`config.mk`:
```
export PLATFORM = ihp-sg13g2
export DESIGN_NAME = bus_arbiter
export DESIGN_NICKNAME = d
export VERILOG_FILES = /design/src/rtl/bus_arbiter_pkg.sv /design/src/rtl/bus_arbiter_rr_pick.sv /design/src/rtl/bus_arbiter.sv
export SDC_FILE = /design/constraint.sdc
export NUM_CORES = 1
export LEC_CHECK = 0
export BUFFER_PORTS_ARGS = -buffer_cell sg13g2_buf_2
export CAP_MARGIN = 20
export CORE_MARGIN = 20
export CORE_UTILIZATION = 34
export DETAILED_ROUTE_END_ITERATION = 12
export MAX_ROUTING_LAYER = Metal4
export PLACE_DENSITY = 0.82
export SYNTH_ARGS = -nofsm -noshare
export SYNTH_HDL_FRONTEND = slang
export SYNTH_SLANG_ARGS = --single-unit
```
`constraint.sdc`:
```
create_clock -name clk -period 0.8 [get_ports clk]
set_input_delay 0.12 -clock clk [delete_from_list [all_inputs] [get_ports clk]]
set_output_delay 0.12 -clock clk [all_outputs]
set_load 0.02 [all_outputs]
```
`src/rtl/bus_arbiter_pkg.sv`:
```
// Shared constants and state encoding for the memory bus arbiter.
// Handshake polarity is active-low: ENABLE_ drives a breq_/bgrt_ line low.
package bus_arbiter_pkg;

    localparam logic ENABLE_        = 1'b0;
    localparam logic DISABLE_       = 1'b1;
    localparam int   DATA_WIDTH     = 32;
    localparam int   BUS_ADDR_WIDTH = 32;
    localparam int   WCNT_W         = 4;

    typedef enum logic [1:0] {
        ARB_IDLE   = 2'd0,
        ARB_ACCESS = 2'd1,
        ARB_GRANT  = 2'd2
    } arb_state_e;

endpackage

```
`src/rtl/bus_arbiter_rr_pick.sv`:
```
// Combinational round-robin encoder: returns the first set request at or after ptr,
// scanning upward in index with wrap-around.
module bus_arbiter_rr_pick #(
    parameter int N     = 2,
    parameter int PTR_W = (N > 1) ? $clog2(N) : 1
) (
    input  logic [N-1:0]     req,
    input  logic [PTR_W-1:0] ptr,
    output logic             valid,
    output logic [PTR_W-1:0] idx
);

    logic [PTR_W:0]   sum;
    logic [PTR_W-1:0] cand;

    // Scan the largest offset first so the nearest requester is the last one written.
    always_comb begin
        valid = 1'b0;
        idx   = '0;
        sum   = '0;
        cand  = '0;
        for (int k = N - 1; k >= 0; k--) begin
            sum = {1'b0, ptr} + (PTR_W + 1)'(k);
            if (sum >= (PTR_W + 1)'(N)) begin
                sum = sum - (PTR_W + 1)'(N);
            end
            cand = sum[PTR_W-1:0];
            if (req[cand]) begin
                valid = 1'b1;
                idx   = cand;
            end
        end
    end

endmodule

```
`src/rtl/bus_arbiter.sv`:
```
// Round-robin arbiter sharing one memory bus among NUM_MASTERS active-low breq_/bgrt_
// masters, with optional fixed memory wait states and owner-muxed memory port.
module bus_arbiter
    import bus_arbiter_pkg::*;
#(
    parameter  int NUM_MASTERS = 2,
    parameter  int MEM_WAIT    = 0,
    localparam int PTR_W       = $clog2(NUM_MASTERS)
) (
    input  logic                                 clk,
    input  logic                                 reset_,
    input  logic [NUM_MASTERS-1:0]               m_breq_,
    input  logic [NUM_MASTERS-1:0]               m_memread,
    input  logic [NUM_MASTERS-1:0]               m_memwrite,
    input  logic [NUM_MASTERS*BUS_ADDR_WIDTH-1:0] m_adr,
    input  logic [NUM_MASTERS*DATA_WIDTH-1:0]     m_writedata,
    output logic [NUM_MASTERS-1:0]               m_bgrt_,
    output logic                                 mem_read,
    output logic                                 mem_write,
    output logic [BUS_ADDR_WIDTH-1:0]            mem_adr,
    output logic [DATA_WIDTH-1:0]                mem_writedata,
    output logic [PTR_W-1:0]                     owner,
    output logic                                 busy
);

    arb_state_e        state_q, state_d;
    logic [PTR_W-1:0]  owner_q, owner_d;
    logic [PTR_W-1:0]  rr_ptr_q, rr_ptr_d;
    logic [WCNT_W-1:0] wcnt_q, wcnt_d;

    logic [NUM_MASTERS-1:0] eligible;
    logic [PTR_W-1:0]       pick_ptr;
    logic                   pick_valid;
    logic [PTR_W-1:0]       pick_idx;

    function automatic logic [PTR_W-1:0] ptr_inc(input logic [PTR_W-1:0] p);
        if (p == PTR_W'(NUM_MASTERS - 1)) begin
            return '0;
        end
        return p + 1'b1;
    endfunction

    // In GRANT the retiring owner is masked and the search starts just past it.
    always_comb begin
        eligible = ~m_breq_;
        pick_ptr = rr_ptr_q;
        if (state_q == ARB_GRANT) begin
            eligible[owner_q] = 1'b0;
            pick_ptr          = ptr_inc(owner_q);
        end
    end

    bus_arbiter_rr_pick #(
        .N     (NUM_MASTERS),
        .PTR_W (PTR_W)
    ) u_rr_pick (
        .req   (eligible),
        .ptr   (pick_ptr),
        .valid (pick_valid),
        .idx   (pick_idx)
    );

    always_comb begin
        state_d  = state_q;
        owner_d  = owner_q;
        rr_ptr_d = rr_ptr_q;
        wcnt_d   = wcnt_q;
        case (state_q)
            ARB_IDLE, ARB_GRANT: begin
                if (state_q == ARB_GRANT) begin
                    rr_ptr_d = ptr_inc(owner_q);
                end
                if (pick_valid) begin
                    owner_d = pick_idx;
                    if (MEM_WAIT > 0) begin
                        state_d = ARB_ACCESS;
                        wcnt_d  = WCNT_W'(MEM_WAIT - 1);
                    end else begin
                        state_d = ARB_GRANT;
                    end
                end else begin
                    state_d = ARB_IDLE;
                end
            end
            ARB_ACCESS: begin
                if (m_breq_[owner_q] == DISABLE_) begin
                    state_d = ARB_IDLE;
                end else if (wcnt_q == '0) begin
                    state_d = ARB_GRANT;
                end else begin
                    wcnt_d = wcnt_q - 1'b1;
                end
            end
            default: state_d = ARB_IDLE;
        endcase
    end

    always_ff @(posedge clk or negedge reset_) begin
        if (!reset_) begin
            state_q  <= ARB_IDLE;
            owner_q  <= '0;
            rr_ptr_q <= '0;
            wcnt_q   <= '0;
        end else begin
            state_q  <= state_d;
            owner_q  <= owner_d;
            rr_ptr_q <= rr_ptr_d;
            wcnt_q   <= wcnt_d;
        end
    end

    // Grant and busy decode from flops only; the memory port follows the owner's live strobes.
    always_comb begin
        m_bgrt_       = {NUM_MASTERS{DISABLE_}};
        mem_read      = 1'b0;
        mem_write     = 1'b0;
        mem_adr       = '0;
        mem_writedata = '0;
        if (state_q == ARB_GRANT) begin
            m_bgrt_[owner_q] = ENABLE_;
        end
        if (state_q != ARB_IDLE) begin
            mem_read      = m_memread[owner_q];
            mem_write     = m_memwrite[owner_q];
            mem_adr       = m_adr[int'(owner_q)*BUS_ADDR_WIDTH +: BUS_ADDR_WIDTH];
            mem_writedata = m_writedata[int'(owner_q)*DATA_WIDTH +: DATA_WIDTH];
        end
    end

    assign owner = owner_q;
    assign busy  = (state_q != ARB_IDLE);

endmodule

```
`ihp-sg13g2_excerpts/config.mk`:
```
# Some lines of ihp-sg13g2/config.mk
# A value set with ?= is a default, which the design's own settings replace.
export DONT_USE_CELLS += \
sg13g2_lgcp_1 \
sg13g2_sighold \
sg13g2_slgcp_1 \
sg13g2_dfrbp_2
export CORE_MARGIN ?= 17.5
export PLACE_DENSITY ?= 0.65
export MIN_ROUTING_LAYER    ?= Metal2
export MAX_ROUTING_LAYER    ?= Metal5
```
`ihp-sg13g2_excerpts/tech.lef`:
```
# Some lines of ihp-sg13g2/lef/sg13g2_tech.lef
LAYER Metal1
  TYPE ROUTING ;
  DIRECTION HORIZONTAL ;
  PITCH 0.42 ;
  WIDTH 0.16 ;
END Metal1
LAYER Metal2
  TYPE ROUTING ;
  DIRECTION VERTICAL ;
  PITCH 0.48 ;
  WIDTH 0.20 ;
END Metal2
LAYER Metal3
  TYPE ROUTING ;
  DIRECTION HORIZONTAL ;
  PITCH 0.42 ;
  WIDTH 0.20 ;
END Metal3
LAYER Metal4
  TYPE ROUTING ;
  DIRECTION VERTICAL ;
  PITCH 0.48 ;
  WIDTH 0.20 ;
END Metal4
LAYER Metal5
  TYPE ROUTING ;
  DIRECTION HORIZONTAL ;
  PITCH 0.42 ;
  WIDTH 0.20 ;
END Metal5
# Some lines of ihp-sg13g2/lef/sg13g2_stdcell.lef
SITE CoreSite
  CLASS CORE ;
  SIZE 0.48 BY 3.78 ;
END CoreSite
```
`ihp-sg13g2_excerpts/setRC.tcl`:
```
# Some lines of ihp-sg13g2/setRC.tcl
# Resistance in kohm and capacitance in pF, per um of wire. Final timing uses extracted values instead.
set_layer_rc -layer Metal2 -resistance 2.53519E-03 -capacitance 1.69121E-04
set_layer_rc -layer Metal3 -resistance 1.54329E-03 -capacitance 1.82832E-04
set_layer_rc -layer Metal4 -resistance 6.31424E-04 -capacitance 1.66454E-04
set_layer_rc -layer Metal5 -resistance 6.84051E-04 -capacitance 8.57431E-05
set_wire_rc -signal -resistance 2.07259E-03 -capacitance 1.73072E-04
set_wire_rc -clock -resistance 2.48603E-03 -capacitance 1.44812E-04
```
`ihp-sg13g2_excerpts/cells.lib`:
```
/* An excerpt, not the whole library; the values are those that the flow read. Cells: for some kinds
   of gate, the type with the most total area after synthesis of the first run. Some cells of the
   worst setup path after layout of the first run are included. Some of that path's arcs have their
   delay table, in full. Everything else is left out. */
/* ihp-sg13g2/lib/sg13g2_stdcell_typ_1p20V_25C.lib */
library (sg13g2_stdcell_typ_1p20V_25C) {
  delay_model : table_lookup;
  capacitive_load_unit (1,pf);
  leakage_power_unit : "1pW";
  time_unit : "1ns";
  voltage_unit : "1V";
  nom_temperature : 25;
  nom_voltage : 1.2;
  operating_conditions (sg13g2_stdcell_typ_1p20V_25C) {
    process : 1;
    temperature : 25;
    voltage : 1.2;
  }
  lu_table_template (TIMING_DELAY_7x7ds1) {
    variable_1 : input_net_transition;
    variable_2 : total_output_net_capacitance;
  }
  cell (sg13g2_a22oi_1) {
    area : 10.8486;
    cell_leakage_power : 138.865;
    pin (Y) {
      direction : "output";
      function : "!((A1*A2)+(B1*B2))";
    }
    pin (A1) {
      direction : "input";
      capacitance : 0.00310361;
      rise_capacitance : 0.00308057;
      fall_capacitance : 0.00312665;
    }
    pin (A2) {
      direction : "input";
      capacitance : 0.00309569;
      rise_capacitance : 0.00314706;
      fall_capacitance : 0.00304433;
    }
    pin (B1) {
      direction : "input";
      capacitance : 0.00303787;
      rise_capacitance : 0.00317505;
      fall_capacitance : 0.0029007;
    }
    pin (B2) {
      direction : "input";
      capacitance : 0.00301539;
      rise_capacitance : 0.00307879;
      fall_capacitance : 0.002952;
    }
  }
  cell (sg13g2_and2_1) {
    area : 9.072;
    cell_leakage_power : 137.61;
    pin (X) {
      direction : "output";
      function : "(A*B)";
    }
    pin (A) {
      direction : "input";
      capacitance : 0.00254256;
      rise_capacitance : 0.00254437;
      fall_capacitance : 0.00254074;
    }
    pin (B) {
      direction : "input";
      capacitance : 0.00253612;
      rise_capacitance : 0.0025895;
      fall_capacitance : 0.00248274;
    }
  }
  cell (sg13g2_and2_2) {
    area : 10.8864;
    pin (X) {
      direction : "output";
      function : "(A*B)";
      timing () {
        related_pin : "A";
        timing_sense : positive_unate;
        timing_type : combinational;
        cell_fall (TIMING_DELAY_7x7ds1) {
          index_1 ("0.0186, 0.0966, 0.174, 0.3294, 0.6408, 1.263, 2.5074");
          index_2 ("0.001, 0.0468, 0.078, 0.1296, 0.216, 0.36, 0.6");
          values ( \
            "0.0697202, 0.133796, 0.169138, 0.226703, 0.322643, 0.482358, 0.748029", \
            "0.107872, 0.173003, 0.208541, 0.266091, 0.36202, 0.521536, 0.787212", \
            "0.134047, 0.201221, 0.236696, 0.294344, 0.390263, 0.549864, 0.815429", \
            "0.172151, 0.244054, 0.279942, 0.337329, 0.433132, 0.592437, 0.85808", \
            "0.225193, 0.306963, 0.342876, 0.400576, 0.49614, 0.654882, 0.919966", \
            "0.291678, 0.388663, 0.427727, 0.486373, 0.580926, 0.737878, 1.00277", \
            "0.375154, 0.493895, 0.537541, 0.598657, 0.694231, 0.852727, 1.11755" \
          );
        }
      }
    }
    pin (A) {
      direction : "input";
      capacitance : 0.00253864;
      rise_capacitance : 0.00254264;
      fall_capacitance : 0.00253463;
    }
    pin (B) {
      direction : "input";
      capacitance : 0.00255322;
      rise_capacitance : 0.00261141;
      fall_capacitance : 0.00249503;
    }
  }
  cell (sg13g2_buf_16) {
    area : 45.36;
    cell_leakage_power : 1385.39;
    pin (X) {
      direction : "output";
      function : "A";
      timing () {
        related_pin : "A";
        timing_sense : positive_unate;
        timing_type : combinational;
        cell_rise (TIMING_DELAY_7x7ds1) {
          index_1 ("0.0186, 0.0966, 0.174, 0.3294, 0.6408, 1.263, 2.5074");
          index_2 ("0.001, 0.3744, 0.624, 1.0368, 1.728, 2.88, 4.8");
          values ( \
            "0.0559696, 0.129942, 0.174003, 0.246122, 0.366899, 0.567565, 0.901839", \
            "0.09361, 0.168776, 0.212744, 0.284899, 0.405533, 0.606663, 0.940961", \
            "0.118026, 0.195208, 0.238981, 0.311206, 0.431669, 0.632459, 0.966917", \
            "0.153532, 0.234971, 0.278392, 0.350112, 0.470125, 0.670778, 1.00496", \
            "0.20233, 0.294003, 0.336776, 0.408536, 0.527923, 0.72739, 1.06152", \
            "0.267844, 0.375442, 0.419163, 0.490642, 0.60992, 0.808407, 1.14129", \
            "0.357741, 0.487835, 0.534002, 0.609052, 0.728364, 0.926306, 1.25873" \
          );
        }
      }
    }
    pin (A) {
      direction : "input";
      capacitance : 0.0170499;
      rise_capacitance : 0.0173358;
      fall_capacitance : 0.016764;
    }
  }
  cell (sg13g2_dfrbpq_1) {
    area : 48.9888;
    cell_leakage_power : 510.516;
    pin (Q) {
      direction : "output";
      function : "IQ";
    }
    pin (CLK) {
      direction : "input";
      capacitance : 0.00276968;
      rise_capacitance : 0.00296935;
      fall_capacitance : 0.00253673;
    }
    pin (D) {
      direction : "input";
      capacitance : 0.00141962;
      rise_capacitance : 0.00140953;
      fall_capacitance : 0.00142972;
    }
    pin (RESET_B) {
      direction : "input";
      capacitance : 0.00508666;
      rise_capacitance : 0.00509659;
      fall_capacitance : 0.00507838;
    }
    ff (IQ,IQN) {
      clear : "RESET_B'";
      clocked_on : "CLK";
      next_state : "D";
    }
  }
  cell (sg13g2_dfrbpq_2) {
    area : 50.8032;
    pin (Q) {
      direction : "output";
      function : "IQ";
      timing () {
        related_pin : "CLK";
        timing_sense : non_unate;
        timing_type : rising_edge;
        cell_rise (TIMING_DELAY_7x7ds1) {
          index_1 ("0.0186, 0.0966, 0.174, 0.3294, 0.6408, 1.263, 2.5074");
          index_2 ("0.001, 0.0468, 0.078, 0.1296, 0.216, 0.36, 0.6");
          values ( \
            "0.167479, 0.239245, 0.282804, 0.354412, 0.474129, 0.673521, 1.006", \
            "0.205028, 0.276785, 0.320311, 0.392013, 0.511729, 0.711206, 1.04357", \
            "0.230715, 0.302456, 0.345941, 0.417511, 0.537241, 0.736556, 1.0695", \
            "0.269105, 0.340814, 0.384362, 0.455974, 0.575667, 0.774967, 1.10725", \
            "0.3243, 0.396061, 0.439583, 0.511148, 0.630938, 0.830225, 1.16242", \
            "0.400433, 0.47233, 0.515871, 0.587529, 0.707205, 0.906748, 1.23883", \
            "0.502744, 0.575123, 0.618683, 0.690349, 0.810033, 1.00941, 1.34157" \
          );
        }
      }
    }
    pin (CLK) {
      direction : "input";
      capacitance : 0.00277906;
      rise_capacitance : 0.00297907;
      fall_capacitance : 0.00254571;
    }
    pin (D) {
      direction : "input";
      capacitance : 0.00142328;
      rise_capacitance : 0.00141333;
      fall_capacitance : 0.00143324;
    }
    pin (RESET_B) {
      direction : "input";
      capacitance : 0.00513072;
      rise_capacitance : 0.00514108;
      fall_capacitance : 0.00512209;
    }
    ff (IQ,IQN) {
      clear : "RESET_B'";
      clocked_on : "CLK";
      next_state : "D";
    }
  }
  cell (sg13g2_mux2_1) {
    area : 18.144;
    cell_leakage_power : 246.339;
    pin (X) {
      direction : "output";
      function : "(!S*A0)+(S*A1)";
    }
    pin (A0) {
      direction : "input";
      capacitance : 0.00278055;
      rise_capacitance : 0.00282301;
      fall_capacitance : 0.00273808;
    }
    pin (A1) {
      direction : "input";
      capacitance : 0.00288461;
      rise_capacitance : 0.0029269;
      fall_capacitance : 0.00284232;
    }
    pin (S) {
      direction : "input";
      capacitance : 0.00505031;
      rise_capacitance : 0.00509659;
      fall_capacitance : 0.00500403;
    }
  }
}
```
Word level (Yosys, flattened, before mapping)
Index checks and enable logic that the tools add are counted.
{"block": "totals", "regBits": 8, "output_inout_bits": 70}
{"block": "classes", "n_shift": 2, "mux": 35, "bitwise_logic": 5, "eq_ne": 3, "order_cmp": 6, "n_reduce_logical": 8, "add_sub_neg": 5}
{"op": "indexed part select 64 x 7 -> 32 bit", "count": 2}
{"op": "two-way mux 32 bit", "count": 2}
{"op": "two-way mux 1 bit", "count": 26}
{"op": "two-way mux 2 bit", "count": 5}
{"op": "< comparator 1 x 2 -> 1 bit (second input constant)", "count": 3}
{"op": "logical NOT 4 bit", "count": 1}
{"op": "inverter 2 bit", "count": 2}
{"op": "case mux 2 bit (2 select lines)", "count": 1}
{"op": "AND reduction 2 bit", "count": 2}
{"op": "subtractor 4 x 1 -> 4 bit (second input constant)", "count": 1}
{"op": "!= test 3 bit (second input constant)", "count": 1}
{"op": "AND reduction 3 bit", "count": 1}
{"op": "adder 1 x 1 -> 2 bit (second input constant)", "count": 1}
{"op": "bitwise AND 2 bit", "count": 1}
{"op": "equality test 2 x 1 -> 1 bit (second input constant)", "count": 1}
{"op": "equality test 2 bit (second input constant)", "count": 1}
{"op": ">= comparator 1 x 2 -> 1 bit (second input constant)", "count": 1}
{"op": ">= comparator 2 bit (second input constant)", "count": 1}
{"op": "logical NOT 2 bit", "count": 1}
{"op": "inverter 1 bit", "count": 2}
{"op": "nonzero test 2 bit", "count": 1}
{"op": "OR reduction 2 bit", "count": 1}
{"op": "subtractor 1 bit (second input constant)", "count": 2}
{"op": "adder 1 bit (second input constant)", "count": 1}
{"op": "3 further kinds", "count": 3}

Depth between registers and ports, before layout
Gate-level depths: netlist of the first run.
{"block": "depth", "word_depth": 13, "mapped_depth": 6}

By module
From an unflattened synthesis of the first run, not the netlist that was laid out.
{"block": "unflattened", "cells_unflattened": 161, "area_unflattened_um2": 2493.0}
{"mod": "bus_arbiter", "seq_area_each_um2": 147.0, "cells_each": 158, "instances": 1, "area_each_um2": 2465.8}
{"mod": "bus_arbiter_rr_pick", "seq_area_each_um2": 0.0, "cells_each": 3, "instances": 1, "area_each_um2": 27.2}

Least setup slack after synthesis of the first run
Ideal clock, no wire load.
{"block": "synth_path", "path_kind": "flip-flop to output port", "start": "register owner_q, in the netlist owner", "end": "output mem_adr[0]", "t_required_ps": 680, "path_stages_with_launch": 6, "path_slack_ps": -101, "arrival_ps": 781, "cell_sequence": "dfrbpq_1 > buf_16 > buf_16 > buf_16 > mux2_1 > and2_1"}
{"block": "synth_between", "elab_chain_len": 2}
{"item": "start, declared", "line": "bus_arbiter.sv:27", "source": "logic [PTR_W-1:0] owner_q, owner_d;"}
{"item": "start signal, assigned", "line": "bus_arbiter.sv:106", "source": "owner_q <= owner_d;"}
{"item": "indexed part select 64 x 7 -> 32 bit", "line": "bus_arbiter.sv:125", "source": "mem_adr = m_adr[int'(owner_q)*BUS_ADDR_WIDTH +: BUS_ADDR_WIDTH];"}
{"item": "two-way mux 32 bit", "line": "bus_arbiter.sv:122", "source": "if (state_q != ARB_IDLE) begin"}
{"item": "end, declared", "line": "bus_arbiter.sv:20", "source": "output logic [BUS_ADDR_WIDTH-1:0] mem_adr,"}
No other way between the ends.

Worst setup path in the final report of the first run
{"block": "layout_path", "start": "register owner_q, in the netlist owner", "end": "output mem_writedata[0]"}
{"block": "layout_between", "elab_chain_len": 2}
{"item": "indexed part select 64 x 7 -> 32 bit", "line": "bus_arbiter.sv:126", "source": "mem_writedata = m_writedata[int'(owner_q)*DATA_WIDTH +: DATA_WIDTH];"}
{"item": "two-way mux 32 bit", "line": "bus_arbiter.sv:122"}
{"item": "end, declared", "line": "bus_arbiter.sv:21", "source": "output logic [DATA_WIDTH-1:0] mem_writedata,"}
No other way between the ends.

Cells and area after synthesis of the first run, for the excerpt's cell types
{"cell_type": "mux2_1", "count": 66, "total_area_um2": 1197.5}
{"cell_type": "and2_1", "count": 67, "total_area_um2": 607.8}
{"cell_type": "dfrbpq_1", "count": 3, "total_area_um2": 147.0}
{"cell_type": "buf_16", "count": 3, "total_area_um2": 136.1}
{"cell_type": "a22oi_1", "count": 2, "total_area_um2": 21.7}
{"cell_type": "other types (9)", "count": 20, "total_area_um2": 215.9}
{"cell_type": "total", "count": 161, "total_area_um2": 2326.0}

Worst setup path after layout of the first run, arc by arc
With extracted wires. A load is pins plus wire; the timer also models wire resistance, so a delay can differ from the table's value at that load.
{"block": "layout_path_start", "path_kind": "flip-flop to output port", "launch_clk_at_ns": 0.1541}
{"cell_type": "dfrbpq_2", "pins": "CLK -> Q", "edges": "rise -> rise", "wire_delay_in_ns": 0.0000, "in_slew_ns": 0.0262, "fanout": 3, "load_cap_pF": 0.0227, "arc_delay_ns": 0.2050, "out_arrival_ns": 0.3592}
{"cell_type": "buf_8", "pins": "A -> X", "edges": "rise -> rise", "wire_delay_in_ns": 0.0003, "in_slew_ns": 0.0580, "fanout": 5, "load_cap_pF": 0.0451, "arc_delay_ns": 0.0919, "out_arrival_ns": 0.4514}
{"cell_type": "buf_16", "pins": "A -> X", "edges": "rise -> rise", "wire_delay_in_ns": 0.0012, "in_slew_ns": 0.0360, "fanout": 2, "load_cap_pF": 0.0299, "arc_delay_ns": 0.0700, "out_arrival_ns": 0.5226}
{"cell_type": "buf_16", "pins": "A -> X", "edges": "rise -> rise", "wire_delay_in_ns": 0.0005, "in_slew_ns": 0.0220, "fanout": 8, "load_cap_pF": 0.0525, "arc_delay_ns": 0.0676, "out_arrival_ns": 0.5907}
{"cell_type": "mux2_1", "pins": "S -> X", "edges": "rise -> fall", "wire_delay_in_ns": 0.0006, "in_slew_ns": 0.0264, "fanout": 1, "load_cap_pF": 0.0088, "arc_delay_ns": 0.1649, "out_arrival_ns": 0.7563}
{"cell_type": "and2_2", "pins": "A -> X", "edges": "fall -> fall", "wire_delay_in_ns": 0.0001, "in_slew_ns": 0.0499, "fanout": 1, "load_cap_pF": 0.0117, "arc_delay_ns": 0.1001, "out_arrival_ns": 0.8565}
{"cell_type": "buf_8", "pins": "A -> X", "edges": "fall -> fall", "wire_delay_in_ns": 0.0001, "in_slew_ns": 0.0329, "fanout": 1, "load_cap_pF": 0.0282, "arc_delay_ns": 0.0793, "out_arrival_ns": 0.9359}
{"block": "layout_path_end", "arrival_ns": 0.9367, "t_required_ns": 0.6800, "path_slack_ns": -0.2567}

==> results.txt, run 1 <==
----------------------------------------------------
[Outcome]
  Result of the run ... finished, violations left
  Violations in the final reports ... negative setup slack

[Clock network]
  Later-pin clock latency in the skew report ... ~0.16 ns
  TritonCTS Buffers ... 3
  CTS root buffer ... sg13g2_buf_4
  Number of buffers inserted by hold repair at cts ... 0
  Clock tree from TritonCTS ... done
  CTS clk-pin slew, worst paths ... roughly 0.030 ns
  CTS H-tree depth ... 1
  CTS Sinks ... 3
  Maximum root-to-sink buffer count ... 2

[Place]
  RePlAce Congestion ... approximately 0.83
  DPL Wire Length ... about 10,000 µm
  Placed instance area ... between 4000 and 5000 µm²
  Pre-CTS setup slack ... -0.274 ns
  Count of buffers inserted at the top-level ports ... between 200 and 250
  Total placed cells including tap cells ... about 380

[Layout]
  Post-route cell area ... 5320 µm²
  Ant diodes ... 0
  Total number of nets in the final design ... 530
  Fraction of layout instances using a drive strength above 1 ... 69.7%
  Final-layout fill cell count ... 251
  Multi-input gate area in the final layout ... roughly 1900 µm²
  Signed area change from the synthesized netlist to the final layout ... 129%
  Utilization after layout ... 81.6%
  Register area ... roughly 150 µm²
  Fin cells ... a little under 400

[STA]
  Number of failing setup endpoints in the final timing report ... 71
  Worst clock skew on the final layout ... about 0.0009 ns
  Number of max-fanout violations in the final report ... 0
  Max-slew violation total from the final report ... 0
  Worst hold slack across all endpoints ... 0.120 ns
  Unrepaired setup endpoints after global routing ... yes
  Post-route clock period utilization ... 132%
  Min setup slack post-route ... -0.257 ns
  Shortest period the worst path allows ... between 1 and 1.5 ns
  TNS Setup ... -14.79 ns
  Worst-case headroom to the max-slew limit ... a little over nine tenths
  Top achievable clock speed ... ~950 MHz
  Total count of hold-check failures in the final report ... 0
  Worst slew pin tran ... roughly 0.13 ns

[Floorplanning]
  Area of the placeable core ... between 6000 and 7000 µm²
  Ports placed on the boundary ... between 200 and 250
  Std cell rows ... 21
  Floorplan die height ... 123 µm
  Number of tapcells ... 0
  Die outline area ... between 15,000 and 20,000 µm²
  Effective utilization at floorplan ... between 30% and 40%
  X dimension of the die ... 123 µm

[Routing]
  Drt first pass iters ... 4
  Routed wire length on Metal3 ... between 5000 and 6000 µm
  Number of nets with antenna violations after routing ... 0
  Total length of routed Metal4 wires ... about 570 µm
  Via/cell ratio ... between 5 and 6
  Routed Metal2 length ... just over 7000 µm
  DRC errors left ... 0
  Total routed wirelength ... roughly 13,000 µm
  Starting DRC count in detailed routing ... between 100 and 150
  Routed wirelength normalized by instance count ... between 30 and 40 µm
  DR vias ... 2,021

[Power]
  Total design power ... 3.33 mW
  Power density over the cells ... 627 nW/µm²
  LEAKAGE ... 156 nW
  Largest vdd supply drop ... 0.00954 V

[Worst setup path]
  Master of the slowest instance on the critical path ... sg13g2_dfrbpq_2
  Endpoint arrival time on the critical path ... ~0.94 ns
  Startpoint type of the worst setup path ... register
  Crit path buffers/inverters ... 4
  Slowest cell delay on critical path ... about 0.21 ns
  Start-to-end type of the worst setup path ... reg2out
  Critical Path, Cell by Cell ... buf_8 -> buf_16 -> buf_16 -> mux2_1 -> and2_2 -> buf_8
  Data required time of the critical path ... approximately 0.68 ns
  Crit. End Element ... primary output
  Cell class contributing the biggest share of worst-path delay ... buffers and inverters
  Worst setup slack for register-to-register paths ... -0.18 ns
  Largest fanout on the critical path ... 8

[Logic synthesis]
  Synthesized netlist cell count ... 161
  Most instantiated library cell after synthesis ... sg13g2_and2_1
  Area share of the largest cell type after synthesis ... 51.5%
  Number of flip-flops and latches in the synthesized netlist ... 3
  Unique cell type count in the Yosys netlist ... 14
  Post-synth top area cell ... sg13g2_mux2_1
  Net Count, Synth ... just under 300
  Largest cells by area after synthesis ... sg13g2_mux2_1, sg13g2_and2_1, sg13g2_dfrbpq_1
  Sequential cell area fraction in the yosys report ... 6.32%
  Most instantiated flip-flop cell in the synthesis netlist ... sg13g2_dfrbpq_1
  Cell area after synthesis ... around 2300 µm²
  Most instantiated cells after synthesis ... sg13g2_and2_1, sg13g2_mux2_1, sg13g2_buf_2
  Number of warnings printed during yosys synthesis ... 1
  Post-Synthesis Mean Instance Area ... between 10 and 15 µm²

[GRT]
  Global-route total usage across every layer ... between 10% and 20%
  Largest net degree at the start of global routing ... 9
  Gr ovfl total ... 0
  Number of antenna violations at the first check in global routing ... 0
  Global-route wire length before repair ... approximately 18,000 µm
  Via count of the first global-routing pass ... roughly 2,100

[Flow run]
  Max-capacitance violation count ... 0

[Worst hold path]
  Type of the worst min-delay path ... in2reg

----------------------------------------------------
[layout by cell type (no fill, tap or decap), drive strengths merged]
cell    synthesis  layout
o21ai           1       1
dfrbpq          3       3
nand2           2       2
inv             3       4
and2           67      67
nand2b          1       1
buf            16     247
mux2           66      66
a22oi           2       2
[cell type report]
cell class / count / area share, %
repair buffers: 244 / 59.6
clock inverters: 1 / 0.102
flip-flops and latches: 3 / 2.83
multi-input cells: 139 / 36.3
clock buffers: 3 / 0.819
inverters: 3 / 0.341
[cells by family after synthesis]
family | count (synthesis) | share of synthesized area [%]
compound gates | 3 | 1.32
mux | 66 | 51.5
flops | 3 | 6.32
simple gates | 70 | 27.1
buf+inv | 19 | 13.7
[worst reg2reg max path: stages, from the launching register on]
cell	delay [ns]
sg13g2_dfrbpq_2	0.21
sg13g2_buf_8	0.11
sg13g2_buf_16	0.08
sg13g2_buf_8	0.06
sg13g2_and2_1	0.10
sg13g2_buf_1	0.09
sg13g2_buf_1	0.07
sg13g2_buf_1	0.07
sg13g2_a22oi_1	0.07
[routing by layer]
metal / GRT usage (%) / part of all wire, % / vias to the layer above
Metal3: 16.6 / 42 / 70
Metal4: 0.340 / 4.3 / 0
Metal1: - / - / 1006
Metal2: 30.8 / 54 / 945
Metal5: - / 0 / -
[registers in the layout, indices dropped and copies added (netlist names)]
register and flops:
owner 1, rr_ptr_q 1, state_q 1
[timing repair]
item | 4_1_cts | 5_1_grt
endpoints found under the hold margin | 0 | 0
gates resized for setup | 58 | 1
pin swaps | 17 | 0
setup buffers | 9 | 1
gates cloned | 0 | 0
endpoints found under the setup margin | 69 | 73
[report_power, final]
| part | switching, mW | internal (mW) |
|---|---|---|
| clock network | 0.0557 | 0.140 |
| logic | 1.08 | 1.80 |
| registers | 0.0185 | 0.238 |
| total | 1.16 | 2.17 |
[path summary, 6_finish.rpt]
kind / depth (start not counted) / startpoint / end
setup / recovery: 6 / owner$_DFFE_PN0P_ / mem_writedata[0]
hold / removal: 2 / m_breq_[1] / state_q[1]$_DFF_PN0_
setup reg to reg: 8 / owner$_DFFE_PN0P_ / state_q[1]$_DFF_PN0_
hold reg to reg: 2 / rr_ptr_q$_DFFE_PN0P_ / rr_ptr_q$_DFFE_PN0P_
max in group asynchronous: 1 / reset_ / owner$_DFFE_PN0P_
min in group asynchronous: 1 / reset_ / state_q[1]$_DFF_PN0_
Note: power is estimated with default switching activity, not from simulation.
==> run 2: changes to the inputs <==
REMOVE_ABC_BUFFERS = 1   (was default)
==> run 2 against run 1 <==
Compared with the run above: setup slack improved by 0.020 ns; largest cell class unchanged; critical path depth fell by 1; maximum frequency rose by 1.9%; critical path type unchanged; utilization fell by 0.47 points; register-to-register slack improved by 0.09 ns; hold slack got worse by 0.012 ns; clock power rose by 3%; die area did not move; first-iteration DRC count fell by 28%; highest routed layer unchanged; the run still ends with negative setup slack unresolved; sequential share of layout area barely moved.
==> results.txt, run 2 (synthesized netlist as in run 1, its figures left out) <==
----------------------------------------------------
[Outcome]
  Result of the run ... finished, violations left
  Violations in the final reports ... negative setup slack

[Power]
  Clock Power Share ... around 6%
  LEAKAGE ... around 160 nW
  Sw power ... around 1.1 mW
  Sw Ratio ... between 30% and 40%
  Combinational share of power ... 86.2%
  Total design power ... between 3 and 4 mW
  Part of the total power dissipated in sequential elements ... 7.7%
  Internal power of the cells ... 2.16 mW
  Largest vdd supply drop ... between 0.01 and 0.015 V
  Power density over the cells ... 624 nW/µm²

[Clock network]
  CTS root buffer ... sg13g2_buf_4
  Clock tree from TritonCTS ... done
  CTS Sinks ... 3
  CTS clk-pin slew, worst paths ... ~0.03 ns
  Maximum root-to-sink buffer count ... 2
  Number of buffers inserted by hold repair at cts ... 0
  Later-pin clock latency in the skew report ... 0.16 ns
  TritonCTS Buffers ... 3
  CTS H-tree depth ... 1

[STA]
  Worst-case headroom to the max-slew limit ... 95.5%
  Number of failing setup endpoints in the final timing report ... between 70 and 80
  Worst hold slack across all endpoints ... around 0.11 ns
  Max-slew violation total from the final report ... 0
  Worst slew pin tran ... around 0.11 ns
  TNS Setup ... -14.41 ns
  Worst clock skew on the final layout ... approximately 0.0011 ns
  Shortest period the worst path allows ... between 1 and 1.5 ns
  Min setup slack post-route ... -0.237 ns
  Number of max-fanout violations in the final report ... 0
  Total count of hold-check failures in the final report ... 0
  Post-route clock period utilization ... 130%
  Top achievable clock speed ... roughly 960 MHz
  Unrepaired setup endpoints after global routing ... yes

[Place]
  Count of buffers inserted at the top-level ports ... slightly above 200
  RePlAce Congestion ... between 0.7 and 0.8
  Total placed cells including tap cells ... 380
  DPL Wire Length ... roughly 9600 µm
  Placed instance area ... 4300 µm²

[GRT]
  Number of antenna violations at the first check in global routing ... 0
  Global-route total usage across every layer ... about 14%
  Largest net degree at the start of global routing ... 9
  Via count of the first global-routing pass ... a little under 2,000
  Gr ovfl total ... 0
  Global-route wire length before repair ... between 15,000 and 20,000 µm

[Layout]
  Fraction of layout instances using a drive strength above 1 ... ~62%
  Commonest cells after routing, fill and taps aside ... sg13g2_buf_2, sg13g2_mux2_1, sg13g2_and2_1, sg13g2_buf_8, sg13g2_buf_1
  Signed area change from the synthesized netlist to the final layout ... 127%
  Ant diodes ... 0
  Post-route cell area ... approximately 5300 µm²
  Total number of nets in the final design ... 526
  Leading cell type in the layout, fill and taps excluded ... sg13g2_buf_2
  Fin cells ... just under 400

[Routing]
  DRC errors left ... 0
  Via/cell ratio ... between 5 and 6
  Drt first pass iters ... 4
  Routed wirelength normalized by instance count ... 31.9 µm
  Number of nets with antenna violations after routing ... 0
  Starting DRC count in detailed routing ... 83
  Total routed wirelength ... between 10,000 and 15,000 µm
  DR vias ... between 1,500 and 2,000

[Worst setup path]
  Startpoint type of the worst setup path ... register
  Start point of the critical path ... owner$_DFFE_PN0P_
  Critical Path, Cell by Cell ... buf_16 -> buf_8 -> mux2_1 -> and2_1 -> buf_2
  Crit. End Element ... primary output
  Start-to-end type of the worst setup path ... reg2out
  Master of the slowest instance on the critical path ... sg13g2_dfrbpq_2
  Data required time of the critical path ... approximately 0.68 ns
  Slowest cell delay on critical path ... 0.22 ns
  Launch instance of the worst register-to-register path ... owner$_DFFE_PN0P_
  Largest fanout on the critical path ... 7
  Endpoint arrival time on the critical path ... roughly 0.92 ns

[Floorplanning]
  Effective utilization at floorplan ... 35.7%
  Std cell rows ... 21
  Ports placed on the boundary ... between 200 and 250
  Number of tapcells ... 0
  X dimension of the die ... around 120 µm
  Area of the placeable core ... between 6000 and 7000 µm²
  Floorplan die height ... 123 µm
  Die outline area ... 15,100 µm²

[Worst hold path]
  Min-delay src ... m_breq_[1]
  Type of the worst min-delay path ... in2reg

[Flow run]
  Max-capacitance violation count ... 0

----------------------------------------------------
==> run 2: cell count changes in the layout (fill, tap and decap cells not counted) <==
cell / before / now
sg13g2_and2_1: 27 / 62
sg13g2_buf_2: 168 / 165
sg13g2_and2_2: 40 / 5
sg13g2_buf_8: 52 / 59
sg13g2_dfrbpq_1: 1 / 2
sg13g2_dfrbpq_2: 2 / 1
sg13g2_buf_4: 5 / 4
sg13g2_buf_1: 16 / 10
sg13g2_buf_16: 6 / 5
==> run 2: metrics by stage <==
stage                     util (%)  setup slack [ns]
after floorplan                  -            -0.981
after global placement        66.0           -0.0824
after detailed placement      66.0           -0.0897
after CTS                     76.5            -0.217
after global routing          81.1            -0.287
final                         81.1            -0.237
==> run 2: final cells by class <==
cell class	count	area [µm²]
clock inverter	1	5.44
clock buffer	3	43.5
sequential	3	149
timing repair buffer	240	3200
inverter	3	18.1
fill	236	1230
multi-input combinational	139	1870
==> run 2: power by group through the flow <==
stage | clock [mW] | combinational [mW] | sequential [mW]
3_3_place_gp | 0 | 2.03 | 0.249
6_report | 0.201 | 2.84 | 0.255
3_5_place_dp | 0 | 2.05 | 0.250
5_1_grt | 0.213 | 2.95 | 0.258
4_1_cts | 0.203 | 2.55 | 0.253
2_1_floorplan | 0 | 1.07 | 0.394
==> run 2: repair_timing <==
item                                    in CTS  in global routing
setup buffers                                3                  3
gates resized for setup                     45                 27
pin swaps                                   16                 11
endpoints found under the setup margin      73                 72
==> run 2: worst paths after layout <==
path	endpoint	slack [ns]	cells past startpoint
max in group asynchronous	state_q[1]$_DFF_PN0_	0.64	1
setup / recovery	mem_writedata[20]	-0.24	5
hold reg to reg	rr_ptr_q$_DFFE_PN0P_	0.34	2
setup reg to reg	owner$_DFFE_PN0P_	-0.09	7
hold / removal	state_q[1]$_DFF_PN0_	0.11	2
min in group asynchronous	rr_ptr_q$_DFFE_PN0P_	0.14	1
==> run 2: routing by layer <==
metal | wire length (µm) | track usage (%) | up-vias
Metal5 | 0 | - | -
Metal4 | 335 | 0 | 0
Metal3 | 4860 | 13.8 | 38
Metal2 | 7200 | 26.8 | 926
Metal1 | - | - | 996
==> run 2: critical path, delay by kind of cell, from the launching register on <==
| kind | cells | cell delay [ns] |
|---|---|---|
| muxes | 1 | 0.16 |
| and+or+nand+nor | 1 | 0.09 |
| buffers and inverters | 3 | 0.28 |
| DFF | 1 | 0.22 |
==> run 3: changes to the inputs <==
--- a/config.mk
+++ b/config.mk
@@ -11,2 +11,3 @@
 export CORE_UTILIZATION = 34
+export CTS_CLUSTER_DIAMETER = 30
 export DETAILED_ROUTE_END_ITERATION = 12
==> constraint.sdc (replaced) <==
create_clock -name clk -period 0.8 [get_ports clk]
set_input_delay 0 -clock clk [delete_from_list [all_inputs] [get_ports clk]]
set_output_delay 0 -clock clk [all_outputs]
set_load 0.02 [all_outputs]
==> run 3 against run 2 <==
Compared with the run above: design area fell by 7.2%; combinational power fell by 12%; count of clock-buffer cells in the layout did not move; critical path depth did not move; the flow still finishes with violations (negative setup slack); first-iteration DRC count fell by 19%; via count fell by 4.7%; register-to-register slack improved by 0.15 ns; sequential share of layout area rose by 0.26 points; largest power group unchanged; sequential power barely moved; utilization fell by 5.8 points; clock power fell by 7%.
==> results.txt, run 3 (synthesized netlist as in run 1, its figures left out) <==
----------------------------------------------------
[Flow run]
  Max-capacitance violation count ... 0

[Floorplanning]
  X dimension of the die ... 123 µm
  Ports placed on the boundary ... approximately 210
  Number of tapcells ... 0
  Std cell rows ... 21
  Effective utilization at floorplan ... ~36%
  Area of the placeable core ... around 6500 µm²
  Die outline area ... 15,100 µm²
  Floorplan die height ... between 100 and 150 µm

[Place]
  Total placed cells including tap cells ... between 300 and 400
  Placed instance area ... about 4200 µm²
  Count of buffers inserted at the top-level ports ... 205
  Pre-CTS setup slack ... -0.0227 ns
  RePlAce Congestion ... around 0.80
  DPL Wire Length ... approximately 9600 µm

[Worst setup path]
  Crit Reg-Reg Endpoint ... state_q[1]$_DFF_PN0_
  Endpoint arrival time on the critical path ... between 0.9 and 1 ns
  Crit. End Element ... primary output
  Data required time of the critical path ... about 0.8 ns
  Cell depth of the worst flop-to-flop path ... 5
  Startpoint type of the worst setup path ... register
  Start-to-end type of the worst setup path ... reg2out
  Largest fanout on the critical path ... 8
  Worst setup slack for register-to-register paths ... roughly 0.060 ns
  Launch instance of the worst register-to-register path ... owner$_DFFE_PN0P_

[GRT]
  Global-route wire length before repair ... 15,800 µm
  GR Util Metal4 ... less than 1%
  Number of antenna violations at the first check in global routing ... 0
  Most congested layer reported by global routing ... Metal2
  GR Layer Usage Metal2 ... 24.9%
  Via count of the first global-routing pass ... a little under 2,000
  Gr ovfl total ... 0
  Global-route total usage across every layer ... a little over an eighth
  Metal3 layer usage reported by global route ... around 15%
  Largest net degree at the start of global routing ... 9

[Outcome]
  Result of the run ... finished, violations left
  Violations in the final reports ... negative setup slack

[STA]
  Worst clock skew on the final layout ... 0.000332 ns
  Worst slew pin tran ... around 0.11 ns
  Total count of hold-check failures in the final report ... 0
  Max-slew violation total from the final report ... 0
  Min setup slack post-route ... -0.111 ns
  Number of max-fanout violations in the final report ... 0
  Top achievable clock speed ... roughly 1100 MHz
  Post-route clock period utilization ... 114%
  Worst-case headroom to the max-slew limit ... around 96%
  Unrepaired setup endpoints after global routing ... yes
  Shortest period the worst path allows ... approximately 0.91 ns
  Number of failing setup endpoints in the final timing report ... between 60 and 70

[Routing]
  Number of nets with antenna violations after routing ... 0
  Starting DRC count in detailed routing ... 67
  Routed wire length on Metal3 ... between 4000 and 5000 µm
  DRC errors left ... 0
  Routed wirelength normalized by instance count ... ~30 µm
  Via/cell ratio ... between 4 and 5
  Drt first pass iters ... 4
  Total length of routed Metal4 wires ... 76 µm
  Routed Metal2 length ... around 6600 µm
  DR vias ... roughly 1,900
  Total routed wirelength ... roughly 11,000 µm

[Power]
  Clock Power Share ... ~6.3%
  Combinational share of power ... 84.9%
  Sw power ... around 1.0 mW
  Part of the total power dissipated in sequential elements ... 8.7%
  LEAKAGE ... around 160 nW
  Sw Ratio ... between 30% and 40%
  Internal power of the cells ... ~1.9 mW
  Largest vdd supply drop ... around 0.011 V
  Power density over the cells ... roughly 600 nW/µm²
  Total design power ... roughly 3 mW

[Layout]
  Commonest cells after routing, fill and taps aside ... sg13g2_buf_2, sg13g2_mux2_1, sg13g2_and2_1, sg13g2_buf_8, sg13g2_buf_1
  Total number of nets in the final design ... 523
  Post-route cell area ... 4910 µm²
  Signed area change from the synthesized netlist to the final layout ... 111%
  Final-layout fill cell count ... 299
  Fraction of layout instances using a drive strength above 1 ... about three fifths
  Fin cells ... between 300 and 400
  Ant diodes ... 0
  Multi-input gate area in the final layout ... around 1900 µm²
  Register area ... approximately 150 µm²
  Leading cell type in the layout, fill and taps excluded ... sg13g2_buf_2

[Clock network]
  Later-pin clock latency in the skew report ... roughly 0.15 ns
  Maximum root-to-sink buffer count ... 2
  TritonCTS Buffers ... 3
  CTS H-tree depth ... 1
  CTS root buffer ... sg13g2_buf_4
  CTS clk-pin slew, worst paths ... approximately 0.030 ns
  Clock tree from TritonCTS ... done
  CTS Sinks ... 3

[Worst hold path]
  Min-delay src ... m_breq_[0]
  Endpoint of the worst hold path ... state_q[1]$_DFF_PN0_
  Type of the worst min-delay path ... in2reg
  Number of instances on the worst hold path ... 2

----------------------------------------------------
## run 3: per-stage QoR
| stage | hold slack, ns | TNS [ns] | utilization [%] |
|---|---|---|---|
| after CTS | 0.00176 | -5.39 | 72.5 |
| after global placement | 0.144 | -0.00962 | 65.0 |
| after detailed placement | 0.142 | -0.121 | 65.0 |
| after global routing | 0.0143 | -7.45 | 75.3 |
| final | 0.00949 | -5.10 | 75.3 |
| after floorplan | 0.0689 | -59.46 | - |
## run 3: timing repair
item	in CTS	in global routing
endpoints found under the hold margin	1	0
setup endpoints to repair	69	69
hold buffers	1	0
resized for setup	37	15
setup buffers	4	0
cloned	0	0
pin swaps	5	3
## run 3: worst max path at each step
| stage | start | end | slack, ns |
|---|---|---|---|
| CTS | owner$_DFFE_PN0P_ | mem_adr[31] | -0.11 |
| detailed placement | owner$_DFFE_PN0P_ | mem_writedata[28] | -0.02 |
| global route | owner$_DFFE_PN0P_ | mem_adr[3] | -0.15 |
| global placement | owner$_DFFE_PN0P_ | mem_adr[1] | -0.003 |
| finish | owner$_DFFE_PN0P_ | mem_adr[3] | -0.11 |
| floorplan | owner$_DFFE_PN0P_ | state_q[1]$_DFF_PN0_ | -0.98 |
## run 3: cell type report
cell class	count	share of cell area (%)
Multi-Input combinational cell	139	38.0
Inverter	3	0.370
Clock buffer	3	0.888
Clock inverter	1	0.111
Timing Repair Buffer	237	57.6
Sequential cell	3	3.07
## run 3: routing by layer
layer	up-vias	share of wire (%)
Metal2	857	58
Metal3	14	41
Metal5	-	0
Metal4	0	0.67
Metal1	996	-
## run 3: power by group through the flow
stage / Combinational [mW] / Sequential (mW) / Clock [mW]
floorplan: 1.07 / 0.394 / 0
global placement: 1.98 / 0.253 / 0
CTS: 2.35 / 0.258 / 0.192
finish: 2.51 / 0.257 / 0.187
global route: 2.63 / 0.259 / 0.202
detailed placement: 2.01 / 0.253 / 0
## run 3: critical path, stage by stage (launching register included)
cell and delay, ns:
sg13g2_dfrbpq_2 0.21, sg13g2_buf_8 0.11, sg13g2_buf_16 0.08, sg13g2_mux2_1 0.17, sg13g2_and2_1 0.10, sg13g2_buf_8 0.08
